## config.mk

```make
export PLATFORM = asap7
export DESIGN_NAME = mult_div_unit
export DESIGN_NICKNAME = d
export VERILOG_FILES = /design/src/rtl/mult_div_unit.sv
export SDC_FILE = /design/constraint.sdc
export NUM_CORES = 1
export LEC_CHECK = 0
export ABC_AREA = 0
export BUFFER_PORTS_ARGS = -buffer_cell BUFx2_ASAP7_75t_R
export CAP_MARGIN = 10
export CORE_MARGIN = 1
export CORE_UTILIZATION = 45
export CORNER = BC
export DETAILED_ROUTE_END_ITERATION = 10
export HOLD_SLACK_MARGIN = 6.0
export SYNTH_ARGS = -nofsm -noshare
export SYNTH_HDL_FRONTEND = slang
export SYNTH_SLANG_ARGS = --single-unit
```

## constraint.sdc

```tcl
# times in ps, capacitances in fF
create_clock -name CLK -period 530 [get_ports CLK]
set_input_delay 106 -clock CLK [delete_from_list [all_inputs] [get_ports CLK]]
set_output_delay 106 -clock CLK [all_outputs]
set_load 0.5 [all_outputs]
```

## src/rtl/mult_div_unit.sv

```systemverilog
// mult_div_unit: iterative 32-bit multiply/divide unit for the EXE stage.
// Executes multu/mult/divu/div over 32 RUN cycles plus one FIX cycle and
// holds the 64-bit result in HI/LO. Optional macro MDU_SIGNED_EN enables
// signed mult/div (op[0]); without it every operation is unsigned.
module mult_div_unit (
  input  logic        CLK,
  input  logic        Reset,
  input  logic        start,
  input  logic [1:0]  op,
  input  logic [31:0] A,
  input  logic [31:0] B,
  input  logic        sel_hi,
  output logic        busy,
  output logic        done,
  output logic        div_by_zero,
  output logic [31:0] HI,
  output logic [31:0] LO,
  output logic [31:0] result
);

  localparam int DATA_W = 32;

  typedef enum logic [1:0] {IDLE, RUN, FIX} state_t;

  state_t              state, state_nxt;
  logic                accept, dbz_req;
  logic [4:0]          cnt;
  logic                is_div;
  logic [DATA_W-1:0]   acc_hi, acc_lo, opnd;
  logic [DATA_W-1:0]   a_mag, b_mag;
  logic [DATA_W-1:0]   iter_hi, iter_lo;
  logic [DATA_W-1:0]   fix_hi, fix_lo;

  // Per-iteration datapath: shift-add multiply or restoring divide step
  logic [DATA_W:0]     add_sum, shl;
  logic                ge;
  logic [DATA_W-1:0]   diff;

  assign add_sum = {1'b0, acc_hi} + {1'b0, (acc_lo[0] ? opnd : {DATA_W{1'b0}})};
  assign shl     = {acc_hi, acc_lo[DATA_W-1]};
  assign ge      = (shl >= {1'b0, opnd});
  // When ge holds the difference is below the divisor, so 32 bits suffice.
  assign diff    = shl[DATA_W-1:0] - opnd;
  assign iter_hi = is_div ? (ge ? diff : shl[DATA_W-1:0]) : add_sum[DATA_W:1];
  assign iter_lo = is_div ? {acc_lo[DATA_W-2:0], ge} : {add_sum[0], acc_lo[DATA_W-1:1]};

`ifdef MDU_SIGNED_EN
  logic sgn_op;
  logic neg_lo_r;  // product sign (multiply) or quotient sign (divide)
  logic neg_hi_r;  // remainder sign: follows the dividend
  logic [2*DATA_W-1:0] prod_fix;

  assign sgn_op = op[0];

  function automatic logic [DATA_W-1:0] mag32(input logic signed [DATA_W-1:0] x,
                                              input logic en);
    return (en && (x < 0)) ? -x : x;
  endfunction

  function automatic logic [DATA_W-1:0] neg32(input logic [DATA_W-1:0] x, input logic en);
    return en ? -x : x;
  endfunction

  function automatic logic [2*DATA_W-1:0] neg64(input logic [2*DATA_W-1:0] x, input logic en);
    return en ? -x : x;
  endfunction

  assign a_mag    = mag32(A, sgn_op);
  assign b_mag    = mag32(B, sgn_op);
  assign prod_fix = neg64({acc_hi, acc_lo}, neg_lo_r);
  assign fix_hi   = is_div ? neg32(acc_hi, neg_hi_r) : prod_fix[2*DATA_W-1:DATA_W];
  assign fix_lo   = is_div ? neg32(acc_lo, neg_lo_r) : prod_fix[DATA_W-1:0];

  // Sign flags captured at accept; a divide by zero bypasses correction
  always_ff @(posedge CLK or posedge Reset) begin
    if (Reset) begin
      neg_lo_r <= 1'b0;
      neg_hi_r <= 1'b0;
    end else if (accept) begin
      neg_lo_r <= !dbz_req && sgn_op && (A[DATA_W-1] ^ B[DATA_W-1]);
      neg_hi_r <= !dbz_req && sgn_op && op[1] && A[DATA_W-1];
    end
  end
`else
  logic unused_op0;
  assign unused_op0 = op[0];
  assign a_mag      = A;
  assign b_mag      = B;
  assign fix_hi     = acc_hi;
  assign fix_lo     = acc_lo;
`endif

  // State register; reset aborts any operation in flight
  always_ff @(posedge CLK or posedge Reset) begin
    if (Reset) state <= IDLE;
    else       state <= state_nxt;
  end

  // Next-state and accept decode; a divide by zero skips RUN entirely
  always_comb begin
    state_nxt = state;
    accept    = 1'b0;
    dbz_req   = 1'b0;
    case (state)
      IDLE: begin
        if (start) begin
          accept = 1'b1;
          if (op[1] && (B == '0)) begin
            dbz_req   = 1'b1;
            state_nxt = FIX;
          end else begin
            state_nxt = RUN;
          end
        end
      end
      RUN:     if (cnt == 5'd31) state_nxt = FIX;
      FIX:     state_nxt = IDLE;
      default: state_nxt = IDLE;
    endcase
  end

  // Control flags: busy, done pulse, sticky divide-by-zero and iteration count
  always_ff @(posedge CLK or posedge Reset) begin
    if (Reset) begin
      busy        <= 1'b0;
      done        <= 1'b0;
      div_by_zero <= 1'b0;
      cnt         <= '0;
    end else begin
      done <= (state == FIX);
      if (accept) begin
        busy        <= 1'b1;
        cnt         <= '0;
        div_by_zero <= dbz_req;
      end else if (state == RUN) begin
        cnt <= cnt + 5'd1;
      end else if (state == FIX) begin
        busy <= 1'b0;
      end
    end
  end

  // Working accumulator: loaded on accept, stepped once per RUN cycle
  always_ff @(posedge CLK or posedge Reset) begin
    if (Reset) begin
      is_div <= 1'b0;
      acc_hi <= '0;
      acc_lo <= '0;
      opnd   <= '0;
    end else if (accept) begin
      is_div <= op[1];
      if (dbz_req) begin
        acc_hi <= A;
        acc_lo <= {DATA_W{1'b1}};
        opnd   <= '0;
      end else begin
        acc_hi <= '0;
        acc_lo <= op[1] ? a_mag : b_mag;
        opnd   <= op[1] ? b_mag : a_mag;
      end
    end else if (state == RUN) begin
      acc_hi <= iter_hi;
      acc_lo <= iter_lo;
    end
  end

  // Architectural HI/LO change only at FIX; result re-selects every edge
  always_ff @(posedge CLK or posedge Reset) begin
    if (Reset) begin
      HI     <= '0;
      LO     <= '0;
      result <= '0;
    end else begin
      if (state == FIX) begin
        HI <= fix_hi;
        LO <= fix_lo;
      end
      result <= sel_hi ? HI : LO;
    end
  end

endmodule

```

==> metrics.md, run 1 <==
| Metric | Value |
|---|---|
| Fillers | `a little under 3000` |
| Synth area leaders | `DFFASRHQNx1 (31%), OA21x2 (8.4%), XNOR2x2 (8.2%)` |
| Max cap viols | `0` |
| Worst slew pin tran | `~270 ps` |
| Post-Route WL | `slightly below 7000 um` |
| Die footprint | `~660 um^2` |
| Data required, critical path | `581 ps` |
| Seq/Total Area, Yosys | `0.305` |
| Setup ws final | `between 100 and 150 ps` |
| Worst setup EP type | `flop` |
| Most common cell after layout, fill and taps aside | `OA21x2` |
| Slew HR | `0.163` |
| Post-CTS Setup Bufs | `0` |
| Detail Placement HPWL | `between 5000 and 6000 um` |
| Place WS | `roughly 110 ps` |
| CP Launch Point | `acc_hi[5]` |
| Synth Instances | `between 1500 and 2000` |
| Crit-path max FO | `33` |
| Clock Tree Root | `BUFx8` |
| Die Wd | `25.7 um` |
| Worst Path Arrival | `around 480 ps` |
| Global-route wire length before repair | `between 10000 and 15000 um` |
| Die Ht | `approximately 26 um` |
| Ys flop type | `DFFASRHQNx1` |
| Nets | `2305` |
| Hold_sp | `acc_lo[1]` |
| Leak | `159 nW` |
| FMAX | `between 2000 and 2500 MHz` |
| Post-Route Setup TNS | `0 ps` |
| Antenna Cells | `0` |
| Post-route core utilization | `0.495` |
| Hold path depth | `1` |
| # clock sinks | `roughly 200` |
| Worst-path clk slew | `14 ps` |
| Drt initial violations | `about 500` |
| Footprint of the multi-input gates | `roughly 150 um^2` |
| GRT Overall Usage | `0.120` |
| Final worst-path cycle share | `0.805` |
| P&R area growth vs syn | `8.84%` |
| Core Region | `approximately 550 um^2` |
| Share of post-route cells with drive strength above 1 | `0.393` |
| Worst-Skew Late Latency | `roughly 64 ps` |
| Ys async rst share | `1.00` |
| CTS tree | `built` |
| Num CTS Buffers | `14` |
| DP Area | `roughly 270 um^2` |
| Design area | `~270 um^2` |
| Crit Reg-Reg Startpoint | `acc_hi[5]` |
| Startpoint Class | `flop` |
| Power Dens Cells | `around 25000 mW/mm^2` |
| Vias in the first global route | `between 15000 and 20000` |
| Initial core utilization | `0.455` |
| Vias per cell | `8.25` |
| # IOs | `169` |
| Antenna-violating nets left | `0` |
| Register Area | `between 70 and 80 um^2` |
| Site row count | `87` |
| Final Power | `roughly 6.7 mW` |
| Clock skew | `about 6.4 ps` |
| CTS Hold Bufs | `0` |
| TritonRoute pass-1 iters | `4` |
| Max Slew Vio Count | `0` |
| Count of input and output buffers | `around 170` |
| Setup violators final | `0` |
| RSZ-0062 raised after global routing | `false` |
| Setup Crit Path Kind | `flop to flop` |
| Netlist cell types | `between 40 and 50` |
| Hold WC Path Type | `flop to flop` |
| Bufs on Longest Clock Path | `3` |
| DR vias | `19930` |
| YS warnings | `1` |
| Status | `complete, no violations` |
| Syn_area_per_cell | `0.127 um^2` |
| Post-cts sizing count | `0` |
| GRT Residual Overflow | `0` |
| Fin. Hold Viols | `0` |
| # DRC | `0` |
| Worst IR drop on VDD | `between 6 and 7 mV` |
| R2R cell count | `11` |
| Drt wl/cell | `2.82 um` |
| Largest area contributor in the netlist | `DFFASRHQNx1` |
| Commonest cells after routing, fill and taps aside | `OA21x2 (208), INVx1 (207), DFFASRHQNx1 (203), TIEHIx1 (203), NAND2x1 (172)` |
| Yosys top cell area share | `0.305` |
| Final Wtd Congestion | `around 0.6` |
| Synth Cell Area | `252 um^2` |
| Min Tclk post-route | `427 ps` |
| Largest net degree at the start of global routing | `72` |
| H-tree depth | `1` |
| Synth Register Bits | `a little over 200` |
==> final cells by class <==
type | instances | area share
Multi-Input combinational cell | 1405 | 0.557
Timing Repair Buffer | 194 | 0.0540
Clock buffer | 17 | 0.0176
Tie cell | 203 | 0.0324
Sequential cell | 203 | 0.280
Tap cell | 174 | 0.0185
Inverter | 212 | 0.0341
Clock inverter | 7 | 0.00584
==> flip-flops by register name, summed over array words and instances (netlist names), 2 cells and up <==
name,flops
state,2
acc_hi,32
HI,32
result,32
LO,32
cnt,5
opnd,32
acc_lo,32
==> through the flow <==
stage | hold WS (ps) | std cells
global route | 40.2 | 2415
detailed placement | 38.8 | 2391
finish | 39.3 | 2415
floorplan | 37.3 | 2189
CTS | 39.0 | 2415
global placement | 38.5 | 2391
==> critical path: stages (launching register included) <==
cell and delay [ps]:
DFFASRHQNx1 73, INVx1 41, AO22x1 29, AO32x1 30, AO221x1 23, AO21x2 19, AO211x2 62, AND3x1 35
XNOR2x2 26, NAND2x1 7, AO221x1 23, OA21x2 16
==> cells in the mapped netlist (7+ instances only) <==
library cell	number
BUFx3	24
NAND2x1	172
OA21x2	208
AND4x1	21
MAJx2	36
OR2x2	36
BUFx2	136
NOR2x1	50
XOR2x2	10
XNOR2x1	7
OA22x2	13
DFFASRHQNx1	203
OR5x1	13
AOI21x1	53
OAI21x1	21
AO32x1	21
OA211x2	90
OR3x1	101
AO21x1	125
OR4x1	30
AND3x1	46
AO22x1	13
AND2x2	115
OAI22x1	33
XNOR2x2	129
AO221x1	27
INVx1	209
==> kinds of logic (layout without fill, tap and decap cells) <==
kind of cell | after synthesis | count (layout) | share of synthesized area
AO/OA/AOI/OAI | 632 | 632 | 0.283
AND/OR/NAND/NOR | 589 | 589 | 0.210
adder cells (fa/ha/maj) | 38 | 38 | 0.0204
other | 1 | 203 | 0.000173
XOR/XNOR | 146 | 146 | 0.0933
flip-flops | 203 | 203 | 0.305
buffers and inverters | 378 | 430 | 0.0883
==> path summary, 6_finish.rpt <==
kind	end	slack [ps]
min in group asynchronous	result[4]	59
max reg2reg	acc_hi[9]	103
max in group asynchronous	HI[30]	317
min	acc_lo[1]	39
min reg2reg	acc_lo[1]	39
max	acc_hi[9]	103
==> power breakdown <==
part	switching [mW]	total [mW]	internal [mW]
Combinational	2.06	4.71	2.65
Sequential	0.483	1.51	1.03
Clock	0.239	0.508	0.269
==> layer usage <==
| metal | vias to the layer above | GRT usage | wire (um) | share of wire |
|---|---|---|---|---|
| M1 | 7112 | - | - | - |
| M2 | 11417 | 0.301 | 2700 | 0.40 |
| M3 | 1261 | 0.241 | 3300 | 0.48 |
| M4 | 138 | 0.0211 | 670 | 0.098 |
| M5 | 2 | 0.0193 | 154 | 0.023 |
| M6 | 0 | 0 | 1 | 0.00015 |
| M7 | - | 0 | 0 | 0 |
Power figures use the tool's default switching activity.
==> run 2, diff against run 1 <==
--- a/config.mk
+++ b/config.mk
@@ -13,6 +13,7 @@
 export CORNER = BC
 export DETAILED_ROUTE_END_ITERATION = 10
 export HOLD_SLACK_MARGIN = 6.0
+export PLACE_DENSITY = 0.67
 export SYNTH_ARGS = -nofsm -noshare
 export SYNTH_HDL_FRONTEND = slang
 export SYNTH_SLANG_ARGS = --single-unit
==> constraint.sdc (replaced) <==
# times in ps, capacitances in fF
create_clock -name CLK -period 390 [get_ports CLK]
set_input_delay 78 -clock CLK [delete_from_list [all_inputs] [get_ports CLK]]
set_output_delay 78 -clock CLK [all_outputs]
set_load 0.5 [all_outputs]
==> metrics.md, run 2 (synthesis gave the netlist of run 1 again) <==
| Metric | Value |
|---|---|
| Status | `complete, no violations` |
| Startpoint Class | `flop` |
| Clock skew | `between 6 and 7 ps` |
| Num CTS Buffers | `12` |
| Slowest stage delay, CP | `between 40 and 50 ps` |
| CTS tree | `built` |
| Share of post-route cells with drive strength above 1 | `0.411` |
| Setup ws final | `~16 ps` |
| Antenna Cells | `0` |
| Final worst-path cycle share | `0.958` |
| # clock sinks | `203` |
| Antenna-violating nets left | `0` |
| CTS Hold Bufs | `0` |
| Bufs on Longest Clock Path | `3` |
| Detail Placement HPWL | `between 5000 and 6000 um` |
| Setup Crit Path Kind | `flop to flop` |
| Worst slew pin tran | `between 200 and 250 ps` |
| GRT Residual Overflow | `0` |
| Worst setup EP type | `flop` |
| Design area | `280 um^2` |
| Post-cts sizing count | `0` |
| Die Wd | `approximately 26 um` |
| Commonest cells after routing, fill and taps aside | `OA21x2 (208), INVx1 (207), DFFASRHQNx1 (203), TIEHIx1 (203), NAND2x1 (172)` |
| Footprint of the multi-input gates | `about 150 um^2` |
| DP Area | `275 um^2` |
| Setup violators final | `0` |
| Crit path max-delay family | `compound AO/OA/AOI/OAI gates` |
| Slew HR | `0.292` |
| Post-Route Setup TNS | `0 ps` |
| Most common cell on crit path | `OA211x2` |
| Hold WC Path Type | `input pin to async pin` |
| Final instance count without filler cells | `2484` |
| Site row count | `87` |
| Power Dens Cells | `33000 mW/mm^2` |
| Register Area | `a little under 80 um^2` |
| Die Ht | `between 20 and 30 um` |
| Hold slack final | `20.1 ps` |
| Post-Place Cells | `between 2000 and 2500` |
| # IOs | `around 170` |
| Max cap viols | `0` |
| GRT Overall Usage | `0.119` |
| Max Slew Vio Count | `0` |
| P&R area growth vs syn | `10.9%` |
| Worst Path Arrival | `421 ps` |
| Largest net degree at the start of global routing | `71` |
| Crit path max-delay cell type | `DFFASRHQNx1` |
| Post-CTS Setup Bufs | `0` |
| Clock Tree Root | `BUFx8` |
| RSZ-0062 raised after global routing | `false` |
| Leak | `approximately 160 nW` |
| Die footprint | `approximately 660 um^2` |
| Fillers | `approximately 2900` |
| CP cell instances | `BUFx6f -> INVx1 -> BUFx3 -> OA21x2 -> OR3x1 -> AND3x1 -> OA21x2 -> OA211x2 -> OA22x2 -> OA222x2 -> XNOR2x1 -> OA211x2 -> OA211x2` |
| Post-Route WL | `between 6000 and 7000 um` |
| Core Region | `approximately 550 um^2` |
| Most common cell after layout, fill and taps aside | `OA21x2` |
| Final Wtd Congestion | `about 0.6` |
| # DRC | `0` |
| Drt wl/cell | `between 2 and 3 um` |
| Count of input and output buffers | `167` |
| Global-route wire length before repair | `about 10000 um` |
| Min Tclk post-route | `around 370 ps` |
| Worst-path clk slew | `15 ps` |
| Drt initial violations | `489` |
| Worst IR drop on VDD | `a little over 8 mV` |
| Data required, critical path | `437 ps` |
| TritonRoute pass-1 iters | `4` |
| FMAX | `2680 MHz` |
| Fin. Hold Viols | `0` |
| Nets | `approximately 2400` |
| Place WS | `roughly 25 ps` |
| Vias in the first global route | `between 15000 and 20000` |
| Initial core utilization | `0.455` |
| H-tree depth | `1` |
| Crit path buf inv count | `3` |
| Worst-Skew Late Latency | `around 65 ps` |
| Crit-path max FO | `31` |
| DR vias | `about 20000` |
| Vias per cell | `8.22` |
[run 2: cell count changes in the layout (fill, tap and decap cells not counted), sizes merged]
cell	change
CKINVDC	-2
INV	-1
BUF	+72
[run 2: final timing paths]
kind	startpoint	endpoint	slack [ps]	depth (start not counted)
min reg2reg	acc_lo[1]	acc_lo[1]	39	1
min	Reset	result[19]	20	2
max in group asynchronous	Reset	acc_lo[16]	240	3
max	acc_lo[0]	acc_hi[30]	16	13
max reg2reg	acc_lo[0]	acc_hi[30]	16	13
min in group CLK	A[22]	acc_hi[22]	34	2
[run 2: worst reg2reg max path: cells and delay by family (launching register included)]
kind            cells  stage delay (ps)
compound gates      7              170
xor+xnor            1               17
buf+inv             3               81
flops               1               49
simple gates        2               40
[run 2: power breakdown]
part           leakage, nW  internal, mW  total, mW  switching (mW)
Clock                 4.36         0.300      0.592           0.292
Sequential            24.5          1.39       1.74           0.346
Combinational          134          3.72       6.90            3.18
Total                  163          5.41       9.23            3.82
[run 2: layout make-up]
class | instances | share of cell area
Clock buffer | 15 | 0.0146
Tap cell | 174 | 0.0181
Inverter | 212 | 0.0335
Timing Repair Buffer | 268 | 0.0768
Multi-Input combinational cell | 1405 | 0.547
Sequential cell | 203 | 0.275
Tie cell | 203 | 0.0318
Clock inverter | 4 | 0.00297
[run 2: stage by stage]
stage	utilization	total power, mW
floorplan	-	7.74
global placement	0.496	8.52
detailed placement	0.496	8.58
CTS	0.504	9.17
global route	0.504	9.49
finish	0.504	9.23
[run 2: per-layer routing]
| layer | up-vias | wire, um | track usage | share of wire |
|---|---|---|---|---|
| M7 | - | 0 | 0 | 0 |
| M5 | 2 | 183 | 0.0232 | 0.027 |
| M6 | 0 | 1 | 0 | 0.00015 |
| M3 | 1543 | 3350 | 0.245 | 0.50 |
| M4 | 169 | 829 | 0.0258 | 0.12 |
| M1 | 7250 | - | - | - |
| M2 | 11465 | 2400 | 0.283 | 0.35 |
==> run 3, diff against run 2 <==
--- a/config.mk
+++ b/config.mk
@@ -6,7 +6,7 @@
 export NUM_CORES = 1
 export LEC_CHECK = 0
 export ABC_AREA = 0
-export BUFFER_PORTS_ARGS = -buffer_cell BUFx2_ASAP7_75t_R
+export BUFFER_PORTS_ARGS = -buffer_cell BUFx4_ASAP7_75t_R
 export CAP_MARGIN = 10
 export CORE_MARGIN = 1
 export CORE_UTILIZATION = 45
==> metrics.md, run 3 (synthesis gave the netlist of run 1 again) <==
| Metric | Value |
|---|---|
| Max Slew Vio Count | `0` |
| Crit-path max FO | `around 70` |
| Bufs on Longest Clock Path | `3` |
| Antenna Cells | `0` |
| Die footprint | `between 600 and 700 um^2` |
| Setup violators final | `0` |
| Global-route wire length before repair | `roughly 10000 um` |
| Grt M3 use | `0.241` |
| Data required, critical path | `438 ps` |
| Vias per cell | `between 8 and 9` |
| Die Ht | `approximately 26 um` |
| Status | `complete, no violations` |
| Global-route M4 utilization | `0.0286` |
| Power Dens Cells | `about 33000 mW/mm^2` |
| Setup Crit Path Kind | `flop to flop` |
| # IOs | `approximately 170` |
| R2R cell count | `11` |
| Min Tclk post-route | `388 ps` |
| Post-route core utilization | `0.514` |
| Slew HR | `0.290` |
| Final worst-path cycle share | `0.996` |
| Worst Path Arrival | `~440 ps` |
| Share of post-route cells with drive strength above 1 | `0.411` |
| Initial core utilization | `0.455` |
| Final Power | `between 9 and 10 mW` |
| FMAX | `2580 MHz` |
| Antenna-violating nets left | `0` |
| Max cap viols | `0` |
| Global Route M2 Usage | `0.290` |
| TritonRoute pass-1 iters | `4` |
| DR vias | `approximately 20000` |
| # DRC | `0` |
| Site row count | `87` |
| Leak | `170 nW` |
| Fin. Hold Viols | `0` |
| GRT Max-Usage Layer | `M2` |
| Detail Placement HPWL | `5170 um` |
| Nets | `roughly 2400` |
| Die Wd | `between 20 and 30 um` |
| Worst-Skew Late Latency | `between 60 and 70 ps` |
| RSZ-0062 raised after global routing | `false` |
| Drt initial violations | `483` |
| Count of input and output buffers | `about 170` |
| CTS tree | `built` |
| Vias in the first global route | `roughly 17000` |
| Worst IR drop on VDD | `~8 mV` |
| Worst setup EP type | `flop` |
| Post-Place Cells | `2463` |
| Hold WC Path Type | `input pin to async pin` |
| GRT Overall Usage | `0.119` |
| Worst slew pin tran | `approximately 230 ps` |
| # clock sinks | `203` |
| H-tree depth | `1` |
| Startpoint Class | `flop` |
| Final instance count without filler cells | `around 2500` |
| Clock skew | `6.18 ps` |
| Most common cell after layout, fill and taps aside | `OA21x2` |
| Post-Route WL | `between 6000 and 7000 um` |
| Clock Tree Root | `BUFx8` |
| Worst-path clk slew | `between 10 and 15 ps` |
| Drt wl/cell | `about 2.7 um` |
| Largest net degree at the start of global routing | `71` |
| Final Wtd Congestion | `0.587` |
| Commonest cells after routing, fill and taps aside | `OA21x2 (208), INVx1 (207), DFFASRHQNx1 (203), TIEHIx1 (203), NAND2x1 (172)` |
| Num CTS Buffers | `13` |
| GRT Residual Overflow | `0` |
| Hold slack final | `roughly 27 ps` |
| Post-Route Setup TNS | `0 ps` |
| Core Region | `between 500 and 600 um^2` |
| P&R area growth vs syn | `13.0%` |
==> run 3: cell types whose count changed in the layout (fill, tap and decap cells not counted) <==
cell,previous run,this run
BUFx4,0,167
BUFx2,167,2
BUFx3,93,89
BUFx8,5,3
BUFx12f,0,1
BUFx24,0,1
BUFx6f,8,9
CKINVDCx5p33,2,1
CKINVDCx8,0,1
INVx3,0,1
==> run 3: repair_timing <==
action                     in CTS  in global routing
setup endpoints to repair       0                  3
hold buffers                    0                  0
resized for setup               0                  2
hold endpoints to repair        0                  0
setup buffers                   0                  1
==> run 3: path summary, 6_finish.rpt <==
kind                       slack [ps]  startpoint    endpoint
max                                 2   acc_lo[0]  acc_hi[28]
min                                27       Reset  result[22]
max reg2reg                         2   acc_lo[0]  acc_hi[28]
min reg2reg                        39   acc_lo[1]   acc_lo[1]
max in group asynchronous         234       Reset  result[30]
min in group CLK                   39       A[22]  acc_hi[22]
==> run 3: worst max-delay path: stages (launching register included) <==
cell         delay [ps]
DFFASRHQNx1          51
BUFx24               29
BUFx12f              25
OR5x1                45
AO33x2               33
OR3x1                23
OAI21x1              15
AO21x1               27
AO21x1               19
XOR2x2               25
AO221x1              20
AO222x2              19
==> run 3: layout make-up <==
class	count	area, um^2
multi-input cells	1405	153
clock buffers	15	3.88
flip-flops and latches	203	77.0
tie cells	203	8.88
inverters	212	9.37
repair buffers	267	26.8
clock inverters	5	0.904
well taps	174	5.07
fillers	2890	269
==> run 3: where the power goes <==
part | switching (mW) | internal [mW] | leakage (nW)
clock | 0.298 | 0.286 | 4.23
sequential | 0.361 | 1.40 | 24.5
combinational | 3.16 | 3.86 | 141
total | 3.82 | 5.54 | 170
==> run 3: stage by stage <==
step | setup WS [ps] | instance area (um^2)
after floorplan | -13.8 | 262
after global placement | 22.5 | 280
after detailed placement | 23.1 | 280
after CTS | 18.2 | 285
after global routing | 3.51 | 285
final | 1.66 | 285
==> run 3: layer usage <==
metal | routed length, um | up-vias | part of all wire
M5 | 167 | 2 | 0.025
M2 | 2480 | 11437 | 0.37
M1 | - | 7250 | -
M4 | 805 | 158 | 0.12
M7 | 0 | - | 0
M3 | 3300 | 1528 | 0.49
M6 | 0 | 0 | 0
